[src/rtl/seg_mux_decoder.sv]
`default_nettype none
// =============================================================================
// Module      : seg_mux_decoder
// Description : Settles the multiplexed seven-segment bus and decodes each
//               digit back to hex. Error flags built only with SEG_DECODE_ERR_EN.
// Revision    : 1.0 - initial release
// =============================================================================
module seg_mux_decoder #(
  parameter int SETTLE_CYCLES = 4
) (
  input  logic       clock,
  input  logic       reset,
  input  logic [6:0] seg,
  input  logic [1:0] seg_power,
  output logic [3:0] digit0,
  output logic [3:0] digit1,
  output logic       valid,
  output logic       update,
  output logic       bad_pattern,
  output logic       overlap
);

  localparam logic [7:0] C_SETTLE = 8'(SETTLE_CYCLES);
  localparam logic [6:0] C_BLANK  = 7'h7F;

  typedef enum logic [1:0] {
    ST_WAIT    = 2'd0,
    ST_CAPTURE = 2'd1,
    ST_HOLD    = 2'd2
  } state_t;

  state_t     r_state_q, w_state_d;
  logic [8:0] r_in_q;
  logic [7:0] r_cnt_q, w_cnt_d;
  logic [3:0] r_digit0_q, r_digit1_q;
  logic [1:0] r_seen_q;
  logic       r_update_q;

  logic [8:0] w_in;
  logic       w_changed;
  logic       w_stable;
  logic       w_onehot;
  logic       w_blank;
  logic       w_dec_ok;
  logic [3:0] w_dec;
  logic       w_capture;

  assign w_in      = {seg_power, seg};
  assign w_changed = (w_in != r_in_q);
  assign w_stable  = !w_changed && (r_cnt_q == C_SETTLE);
  assign w_onehot  = (r_in_q[8:7] == 2'b01) || (r_in_q[8:7] == 2'b10);
  assign w_blank   = (r_in_q[6:0] == C_BLANK);

  always_comb begin
    w_cnt_d = r_cnt_q;
    if (w_changed) begin
      w_cnt_d = 8'd1;
    end else if (r_cnt_q < C_SETTLE) begin
      w_cnt_d = r_cnt_q + 8'd1;
    end
  end

  // Standard active-low hex glyphs, lowercase b and d
  always_comb begin
    w_dec    = 4'h0;
    w_dec_ok = 1'b1;
    case (r_in_q[6:0])
      7'h40:   w_dec = 4'h0;
      7'h79:   w_dec = 4'h1;
      7'h24:   w_dec = 4'h2;
      7'h30:   w_dec = 4'h3;
      7'h19:   w_dec = 4'h4;
      7'h12:   w_dec = 4'h5;
      7'h02:   w_dec = 4'h6;
      7'h78:   w_dec = 4'h7;
      7'h00:   w_dec = 4'h8;
      7'h10:   w_dec = 4'h9;
      7'h08:   w_dec = 4'hA;
      7'h03:   w_dec = 4'hB;
      7'h46:   w_dec = 4'hC;
      7'h21:   w_dec = 4'hD;
      7'h06:   w_dec = 4'hE;
      7'h0E:   w_dec = 4'hF;
      default: w_dec_ok = 1'b0;
    endcase
  end

  always_comb begin
    w_state_d = r_state_q;
    w_capture = 1'b0;
    if (w_changed) begin
      w_state_d = ST_WAIT;
    end else begin
      case (r_state_q)
        ST_WAIT: begin
          if (w_stable && w_onehot && !w_blank && w_dec_ok) begin
            w_state_d = ST_CAPTURE;
            w_capture = 1'b1;
          end
        end
        ST_CAPTURE: w_state_d = ST_HOLD;
        ST_HOLD:    w_state_d = ST_HOLD;
        default:    w_state_d = ST_WAIT;
      endcase
    end
  end

  always_ff @(posedge clock or negedge reset) begin
    if (!reset) begin
      r_state_q  <= ST_WAIT;
      r_in_q     <= 9'd0;
      r_cnt_q    <= 8'd0;
      r_digit0_q <= 4'h0;
      r_digit1_q <= 4'h0;
      r_seen_q   <= 2'b00;
      r_update_q <= 1'b0;
    end else begin
      r_state_q  <= w_state_d;
      r_in_q     <= w_in;
      r_cnt_q    <= w_cnt_d;
      r_update_q <= w_capture;
      if (w_capture) begin
        if (r_in_q[7]) begin
          r_digit0_q  <= w_dec;
          r_seen_q[0] <= 1'b1;
        end else begin
          r_digit1_q  <= w_dec;
          r_seen_q[1] <= 1'b1;
        end
      end
    end
  end

  assign digit0 = r_digit0_q;
  assign digit1 = r_digit1_q;
  assign valid  = r_seen_q[0] & r_seen_q[1];
  assign update = r_update_q;

`ifdef SEG_DECODE_ERR_EN
  logic r_bad_q;
  logic r_ovl_q;

  // Overlap looks at the registered sample, so it lands one edge after 2'b11
  always_ff @(posedge clock or negedge reset) begin
    if (!reset) begin
      r_bad_q <= 1'b0;
      r_ovl_q <= 1'b0;
    end else begin
      if (w_stable && w_onehot && !w_blank && !w_dec_ok) begin
        r_bad_q <= 1'b1;
      end
      if (r_in_q[8:7] == 2'b11) begin
        r_ovl_q <= 1'b1;
      end
    end
  end

  assign bad_pattern = r_bad_q;
  assign overlap     = r_ovl_q;
`else
  assign bad_pattern = 1'b0;
  assign overlap     = 1'b0;
`endif

endmodule
`default_nettype wire

[config.mk]
export PLATFORM = asap7
export DESIGN_NAME = seg_mux_decoder
export DESIGN_NICKNAME = d
export VERILOG_FILES = /design/src/rtl/seg_mux_decoder.sv
export SDC_FILE = /design/constraint.sdc
export NUM_CORES = 1
export LEC_CHECK = 0
export BUFFER_PORTS_ARGS = -buffer_cell BUFx2_ASAP7_75t_R
export CAP_MARGIN = 10
export CELL_PAD_IN_SITES_DETAIL_PLACEMENT = 0
export CELL_PAD_IN_SITES_GLOBAL_PLACEMENT = 1
export CORE_AREA = 1 1 10 10.2
export CORNER = TC
export DETAILED_ROUTE_END_ITERATION = 8
export DIE_AREA = 0 0 11 11.2
export PLACE_DENSITY = 0.64
export SYNTH_ARGS = -nofsm -noshare
export SYNTH_HDL_FRONTEND = slang
export SYNTH_SLANG_ARGS = --single-unit
export TNS_END_PERCENT = 50
[constraint.sdc]
# times in ps, capacitances in fF
create_clock -name clock -period 270 [get_ports clock]
set_clock_uncertainty 5 [all_clocks]
set_input_delay 27 -clock clock [delete_from_list [all_inputs] [get_ports clock]]
set_output_delay 27 -clock clock [all_outputs]
set_load 1 [all_outputs]
==> impl_metrics.csv, run 1 <==
group,metric,value,unit
run_status,status,"complete, but fails checks",
run_status,violations,"setup timing",
critical_path,crit_path_start_kind,"flip-flop",
die,io_pins,23,
place,place_ws,-40.8,ps
route,drc,0,
die,placementRows,33,
critical_path,crit_path_end_kind,"flip-flop",
sta,rsz0062_at_grt,"true",
cts,clk_path_buf_depth,2,
critical_path,cp_slowest_cell,"DFFASRHQNx1",
cells_and_area,diodes,0,
pwr,vdd_drop_max,1450,uV
critical_path,cp.arrival,349,ps
place,port_buffers,20,
critical_path,cp_max_fo,4,
cts,root_buffer,"BUFx2",
synth,synth_compound_area_share,18.2,%
sta,worst_slack,-38.5,ps
synth,synth_comb_area_leader,"simple AND/OR/NAND/NOR gates",
cts,cts_sinks,30,
sta,slew_viol_final,0,
synth,synth_top_area_share,41.7,%
route,ant_nets,0,
critical_path,crit_buf_inv,1,
critical_path,max_stage_delay,71,ps
synth,synth_most_common_cell,"DFFASRHQNx1",
pwr,p_total,231,uW
synth,synthAdderAreaFrac,0,%
synth,synthXorXnorAreaFrac,7.91,%
critical_path,crit_chain,"BUFx3 -> AO22x1 -> OR4x1 -> OR4x1 -> OR3x2 -> OR3x1 -> OA21x2",
synth,synthCells,180,
cells_and_area,fin_util,46.6,%
place,gp_congestion,0.553,
synth,synth-async-reset-ratio,100,%
die,start_util,34.2,%
cells_and_area,final_nets,299,
sta,setup_viol,20,
grt,grt_pass1_vias,1777,
hold_path,hold_path.class,"in2async",
route,via_count,1932,
synth,avgSynthCellArea,0.152,um^2
sta,worst_pin_slew,130,ps
sta,fin_hold_ws,3.41,ps
cts,cts_made_buffers,5,
critical_path,critPathKind,"reg2reg",
cts,worstSkewPairLatency,50,ps
sta,clock.fmax,3240,MHz
pwr,leakagePower,0.0306,uW
route,routedWlPerCell,1.39,um
grt,grt_pass1_wl,807,um
grt,grt_usage,5.10,%
critical_path,path_delay_family,"simple AND/OR/NAND/NOR gates",
die,die_area,123,um^2
synth,syn-cell-area,27.3,um^2
die,die_w,11,um
place,dp_hpwl,392,um
critical_path,critPathRequiredTime,311,ps
critical_path,crit_top_cell,"OR4x1",
sta,finalCritPeriodShare,114,%
route,first_iter_violations,32,
synth,seq_area_frac_synth,41.7,%
sta,fin_crit,308,ps
sta,tns,-410,ps
grt,gr-total-overflow,0,
synth,synth_cell_types,37,
synth,synth_area_leaders,"DFFASRHQNx1 (42%), AO211x2 (5.1%), OA21x2 (4.1%), AND3x1 (3.8%), INVx1 (3.7%)",
sta,hold_viol,0,
die,dieHeight,11.2,um
synth,yosys-top-cells-count,"DFFASRHQNx1 (30), INVx1 (23), AND3x1 (12)",
cells_and_area,drive_gt1_share,47.4,%
synth,synthSimpleGateAreaFrac,23.2,%
cts,tritoncts,"built",
route,drt-total-wl,493,um
sta,slew_headroom,59.4,%
route,first_pass_iters,3,
cts,cts_max_level,2,
synth,yosys_most_used_dff,"DFFASRHQNx1",
synth,synth_seq_cells,30,
grt,grt_max_degree,31,
route,via_per_inst,5.44,
pwr,powerDensity,6220,nW/um^2
job,maxCapViolations,0,
cts,clk_pin_slew,29,ps
cells_and_area,syn_to_final_growth,36.3,%
synth,ys_warn_count,1,
synth,yosysTopAreaCell,"DFFASRHQNx1",
die,fp.coreArea,79.9,um^2
-- placed cells by master, fill, tap and decap left out, drive strengths merged, types with 6 or more instances in the layout --
master      n
BUF        91
DFFASRHQN  30
TIEHI      30
INV        23
AND3       12
NOR2       11
OA21       11
OR3        11
XNOR2      10
OR4         8
AND4        8
AO211       6
AO21        6
-- cell type report --
cell class,count,area (um^2)
clock buffers,8,0.816
fillers,445,42.7
inverters,23,1.04
multi-input cells,113,13.6
flip-flops and latches,30,11.4
well taps,66,1.92
tie cells,32,1.40
repair buffers,83,7.04
-- worst register-to-register path, delay by kind of cell (launching register included) --
family	cells	stage delay (ps)
buf+inv	1	29
flops	1	71
simple gates	4	155
compound gates	2	45
-- state kept, by name, summed over array words and instances (netlist names) --
name / count
digit1: 4
digit0: 4
r_seen_q: 2
r_state_q: 2
r_cnt_q: 8
update: 1
r_in_q: 9
-- metal layers --
metal / wire length (um) / track usage, % / up-vias
M1: - / - / 793
M2: 210 / 11.1 / 1058
M3: 236 / 10.1 / 67
M4: 33 / 2.11 / 14
M5: 12 / 1.65 / 0
M6: 0 / 0 / 0
M7: 0 / 0 / -
-- final timing paths --
kind	start	end	slack, ps	cells after the start
hold reg to reg	r_cnt_q[3]	r_cnt_q[3]	63	2
hold / removal	reset	r_cnt_q[7]	3	2
max in group asynchronous	reset	r_seen_q[1]	224	2
setup / recovery	r_in_q[4]	digit0[2]	-38	7
min in group clock	seg[3]	r_in_q[3]	5	3
setup reg to reg	r_in_q[4]	digit0[2]	-38	7
-- logic make-up after synthesis --
family / after synthesis
compound gates: 37
xor+xnor: 13
buf+inv: 35
flops: 30
other cells: 2
simple gates: 63
-- metrics by stage --
step                area, um^2  cells
global route              37.2    355
floorplan                 28.6    210
detailed placement        34.4    325
finish                    37.2    355
global placement          34.4    325
CTS                       37.0    354
-- power by group --
group,internal (uW),switching [uW],leakage (uW)
clock network,50.2,44.6,0.000955
logic,25.5,25.8,0.0250
registers,83.3,2.02,0.00463
total,159,72.5,0.0306
-- timing repair --
action | in CTS | in global routing
endpoints found under the setup margin | 21 | 21
pin swaps | 10 | 6
endpoints found under the hold margin | 39 | 0
gates resized for setup | 4 | 3
setup buffers | 2 | 1
hold buffers | 19 | 0
(Power assumes the default switching activity.)
==> run 2: changes to the inputs <==
GPL_TIMING_DRIVEN = 0   (was not set)
PLACE_DENSITY = 0.62   (was 0.64)
clock period = 390 ps   (was 270 ps; I/O delays follow)
==> impl_metrics.csv, run 2 (synthesized netlist as in run 1, its figures left out) <==
group,metric,value,unit
cells_and_area,reg_top3,"r_in_q (9), r_cnt_q (8)",
cells_and_area,fillers,458,
grt,gr-total-overflow,0,
cells_and_area,design_area,34.1,um^2
sta,finalCritPeriodShare,83.0,%
critical_path,crit_path_start_kind,"flip-flop",
cts,root_buffer,"BUFx2",
hold_path,hold_path.class,"in2async",
cells_and_area,syn_to_final_growth,25.1,%
cts,clk_pin_slew,31,ps
sta,rsz0062_at_grt,"false",
critical_path,cp.arrival,354,ps
critical_path,crit_chain,"BUFx3 -> XNOR2x2 -> OR3x1 -> OR4x2 -> AOI211x1 -> OA21x2",
grt,grt_busiest_layer,"M2",
grt,grt_pass1_wl,818,um
route,first_iter_violations,41,
cells_and_area,top_register,"r_in_q",
critical_path,critPathKind,"reg2reg",
die,die_w,11,um
grt,use_m4,1.72,%
critical_path,crit_buf_inv,1,
sta,hold_viol,3,
cts,clk_path_buf_depth,2,
grt,grt_util_m2,10.9,%
cts,cts_max_level,2,
die,dieHeight,11.2,um
grt,m3_usage,10.8,%
cts,worstSkewPairLatency,51,ps
route,via_per_inst,5.66,
run_status,violations,"hold timing",
grt,grt_pass1_vias,1779,
grt,grt_max_degree,31,
route,drt-total-wl,487,um
route,ant_nets,0,
cts,cts_made_buffers,5,
place,dp_hpwl,367,um
critical_path,cp_max_fo,10,
critical_path,critPathRequiredTime,420,ps
cts,cts_sinks,30,
die,placementRows,33,
cells_and_area,drive_gt1_share,39.1,%
route,routedWlPerCell,1.51,um
cts,cts_resized,0,
sta,tns,0,ps
sta,setup_viol,0,
grt,grt_usage,5.17,%
pwr,vdd_drop_max,1340,uV
cts,tritoncts,"built",
sta,slew_viol_final,0,
critical_path,crit_path_end_kind,"flip-flop",
place,port_buffers,20,
cells_and_area,fin_util,42.7,%
sta,fin_hold_ws,-0.714,ps
die,die_area,123,um^2
cells_and_area,layout_commonest_cell,"BUFx2",
cells_and_area,diodes,0,
route,via_count,1822,
place,placed_cell_area,32.0,um^2
cells_and_area,final_nets,266,
cells_and_area,layout_common_cells,"BUFx2 (46), DFFASRHQNx1 (30), TIEHIx1 (30), INVx1 (23), AND3x1 (12)",
run_status,status,"complete, but fails checks",
critical_path,path_delay_family,"flip-flops",
sta,slew_headroom,59.6,%
route,first_pass_iters,3,
sta,fin_crit,324,ps
die,start_util,34.2,%
place,gp_congestion,0.526,
job,maxCapViolations,0,
sta,worst_pin_slew,129,ps
critical_path,cp_slowest_cell,"DFFASRHQNx1",
route,drc,0,
die,fp.coreArea,79.9,um^2
pwr,powerDensity,4590,nW/um^2
critical_path,max_stage_delay,82,ps
die,io_pins,23,
cells_and_area,largest_register_ffs,9,
pwr,leakagePower,0.0250,uW
sta,clock.fmax,3090,MHz
[run 2: changes by cell type in the layout (fill, tap and decap cells not counted), sizes merged]
cell,delta
BUF,-34
INV,+1
[run 2: what timing repair did]
item / CTS / global route
hold buffers: 16 / 2
endpoints found under the hold margin: 9 / 2
setup buffers: 0 / 0
setup endpoints to repair: 0 / 0
[run 2: routing by layer]
layer | part of all wire, % | up-vias | routed length (um)
M7 | 0 | - | 0
M6 | 0 | 0 | 0
M5 | 3.1 | 0 | 15
M4 | 5.5 | 14 | 27
M3 | 51 | 56 | 249
M2 | 40 | 1023 | 196
M1 | - | 729 | -
[run 2: stage by stage]
stage / instances / total power, uW / setup slack [ps]
after floorplan: 210 / 82.8 / 91.1
after global placement: 296 / 89.3 / 68.2
after detailed placement: 296 / 89.3 / 68.6
after CTS: 320 / 158 / 62.9
after global routing: 322 / 163 / 52.6
final: 322 / 157 / 66.4
[run 2: cell type report]
cell class	count	area [um^2]	area share, %
Multi-Input combinational cell	113	13.5	39.5
Sequential cell	30	11.4	33.3
Timing Repair Buffer	38	2.77	8.12
Tap cell	66	1.92	5.64
Tie cell	32	1.40	4.10
Buffer	12	1.36	3.97
Inverter	23	1.01	2.95
Clock buffer	7	0.744	2.18
Clock inverter	1	0.0875	0.256
[run 2: path summary, 6_finish.rpt]
| path | start | to | slack (ps) | depth (start not counted) |
|---|---|---|---|---|
| min in group clock | seg[3] | r_in_q[3] | 15 | 3 |
| setup / recovery | r_in_q[1] | digit0[2] | 66 | 6 |
| hold / removal | reset | r_cnt_q[7] | -0.7 | 1 |
| max in group asynchronous | reset | digit1[1] | 349 | 1 |
| setup reg to reg | r_in_q[1] | digit0[2] | 66 | 6 |
| hold reg to reg | r_cnt_q[3] | r_cnt_q[3] | 52 | 1 |
[run 2: power by group]
group | internal, uW | leakage (uW) | switching, uW
Sequential | 57.6 | 0.00463 | 1.79
Combinational | 14.4 | 0.0193 | 16.4
Clock | 33.5 | 0.000989 | 33.1
==> run 3: changes to the inputs <==
ABC_AREA = 1   (was not set)
CORE_AREA = 1 1 10.8 11   (was 1 1 10 10.2)
DIE_AREA = 0 0 11.8 12   (was 0 0 11 11.2)
clock period = 305 ps   (was 390 ps; I/O delays follow)
==> impl_metrics.csv, run 3 <==
group,metric,value,unit
sta,worst_pin_slew,134,ps
cts,root_buffer,"BUFx2",
cells_and_area,top_register,"r_in_q",
grt,grt_pass1_wl,884,um
pwr,internal_power,146,uW
synth,ys_warn_count,1,
critical_path,r2r-start,"r_in_q[3]",
cells_and_area,layout_common_cells,"BUFx2 (48), NOR2x1 (35), DFFASRHQNx1 (30), TIEHIx1 (30), NAND2x1 (28)",
synth,synth_seq_cells,30,
cells_and_area,drive_gt1_share,37.7,%
critical_path,critPathKind,"reg2reg",
cells_and_area,layout_commonest_cell,"BUFx2",
place,gp_congestion,0.542,
cells_and_area,final_nets,334,
critical_path,rr_endpoint,"digit1[1]",
critical_path,rr_worst_depth,10,
synth,avgSynthCellArea,0.141,um^2
pwr,leakagePower,0.0307,uW
cells_and_area,diodes,0,
job,maxCapViolations,0,
synth,yosys_most_used_dff,"DFFASRHQNx1",
die,start_util,34.4,%
run_status,status,"complete, but fails checks",
cells_and_area,multi_input_area,18.6,um^2
sta,setup_viol,4,
synth,synth_top_area_share,34.8,%
critical_path,crit_path_end_kind,"flip-flop",
cts,cts_max_level,2,
sta,hold_viol,0,
grt,grt_max_degree,31,
hold_path,hold_path.class,"in2async",
synth,synthCells,232,
sta,finalCritPeriodShare,102,%
synth,synth-async-reset-ratio,100,%
place,port_buffers,20,
cts,tritoncts,"built",
synth,yosysTopAreaCell,"DFFASRHQNx1",
grt,grt_usage,4.77,%
pwr,vdd_drop_max,1740,uV
cts,clk_pin_slew,30,ps
cells_and_area,syn_to_final_growth,27.2,%
grt,gr-total-overflow,0,
sta,fin_hold_ws,6.96,ps
place,dp_hpwl,410,um
synth,synth_cell_types,35,
critical_path,cp.arrival,339,ps
synth,seq_area_frac_synth,34.8,%
cts,worstSkewPairLatency,51,ps
sta,worst_slack,-5.33,ps
run_status,violations,"setup timing",
grt,grt_pass1_vias,1946,
critical_path,critPathRequiredTime,334,ps
sta,slew_headroom,58.0,%
critical_path,cp_max_fo,8,
sta,slew_viol_final,0,
die,io_pins,23,
synth,synth_area_leaders,"DFFASRHQNx1 (35%), NOR2x1 (9.9%), NAND2x1 (7.8%), NAND2x2 (4.5%), NOR2x2 (4.5%)",
pwr,powerDensity,5310,nW/um^2
pwr,clkPwrFrac,38.8,%
pwr,switching_power,74.8,uW
sta,fin_crit,310,ps
cts,cts_sinks,30,
die,die_area,142,um^2
synth,syn-cell-area,32.6,um^2
sta,clock.fmax,3220,MHz
cells_and_area,seq_area,11.4,um^2
pwr,p_comb_share,26.2,%
die,fp.coreArea,95.0,um^2
die,placementRows,36,
cells_and_area,reg_top3,"r_in_q (9), r_cnt_q (8)",
cts,clk_path_buf_depth,2,
cts,cts_made_buffers,5,
sta,rsz0062_at_grt,"true",
route,via_per_inst,5.08,
route,drc,0,
synth,synth_most_common_cell,"NOR2x1",
route,routedWlPerCell,1.28,um
route,drt-total-wl,508,um
critical_path,ff2ff_setup_slack,-5,ps
cells_and_area,fillers,531,
critical_path,crit_path_start_kind,"flip-flop",
die,die_w,11.8,um
route,first_iter_violations,22,
route,via_count,2012,
die,dieHeight,12,um
pwr,power_frac_seq,35.1,%
route,first_pass_iters,3,
synth,yosys-top-cells-count,"NOR2x1 (37), DFFASRHQNx1 (30), NAND2x1 (29)",
pwr,switching_share,33.9,%
cells_and_area,fin_util,43.7,%
route,ant_nets,0,
cells_and_area,largest_register_ffs,9,
==> run 3: cell types whose count changed in the layout (fill, tap and decap cells not counted), moves of 7 or more <==
| cell | change |
|---|---|
| OA21x2 | -9 |
| NAND2x2 | +11 |
| NOR2x1 | +24 |
| AND3x1 | -7 |
| AOI21x1 | +9 |
| NOR2x2 | +12 |
| NAND2x1 | +26 |
==> run 3: worst max-delay path: stages, from the launching register on <==
cell and delay (ps):
DFFASRHQNx1 64, BUFx12 33, NAND2x2 19, INVx5 13, NAND2x2 21, OAI22x1 20, NOR2x1 20, NAND2x1 18
OAI21x1 41, NOR3x1 24, NOR2x1 13
==> run 3: timing repair <==
item,CTS,global route
gates resized for setup,2,5
cloned,0,0
endpoints found under the setup margin,8,10
endpoints found under the hold margin,39,0
pin swaps,4,2
setup buffers,7,8
hold buffers,19,0
==> run 3: per-layer routing <==
metal / up-vias / routed length [um] / GRT usage, %
M1: 873 / - / -
M2: 1087 / 216 / 10.8
M3: 40 / 255 / 9.50
M4: 12 / 26 / 1.92
M5: 0 / 10 / 1.14
M6: 0 / 0 / 0
M7: - / 0 / 0
==> run 3: cells by family after synthesis <==
kind of cell / after synthesis / synth area share, %
xor gates and xnor gates: 14 / 6.88
and+or+nand+nor: 117 / 38.6
buffers and inverters: 41 / 8.31
other: 2 / 0.268
AOI/OAI and AO/OA: 28 / 11.1
DFF: 30 / 34.8
==> run 3: worst max-delay path by stage <==
stage / from / to / cells after the start
floorplan: r_in_q[2] / digit0[0] / 10
global placement: r_in_q[2] / digit1[1] / 10
detailed placement: r_in_q[2] / digit1[1] / 10
CTS: r_in_q[3] / digit1[1] / 10
global route: r_in_q[3] / digit0[1] / 10
finish: r_in_q[3] / digit1[1] / 10
==> run 3: area by class of cell <==
class,instances,share of cell area (%)
clock buffer,8,1.97
tie,32,3.37
inverter,33,4.04
timing repair buffer,54,10.8
multi-input combinational,159,44.9
sequential,30,27.4
buffer,8,2.49
tap,72,5.06
==> run 3: power groups by stage <==
| stage | clock, uW | sequential (uW) | combinational (uW) |
|---|---|---|---|
| 2_1_floorplan | 0 | 80.5 | 39.9 |
| 3_3_place_gp | 0 | 80.7 | 48.5 |
| 3_5_place_dp | 0 | 80.7 | 48.6 |
| 4_1_cts | 87.3 | 77.3 | 55.6 |
| 5_1_grt | 89.9 | 77.3 | 60.9 |
| 6_report | 85.4 | 77.3 | 57.6 |
==> run 3: per-stage QoR <==
step	setup TNS (ps)	area, um^2	worst slack, ps	total power, uW	cells
floorplan	0	34.0	0.612	120	262
global route	-94.3	41.5	-18.1	228	396
finish	-18.9	41.5	-5.33	220	396
detailed placement	-199	37.5	-26.6	129	354
global placement	-188	37.5	-25.5	129	354
CTS	-27.9	40.6	-7.71	220	388
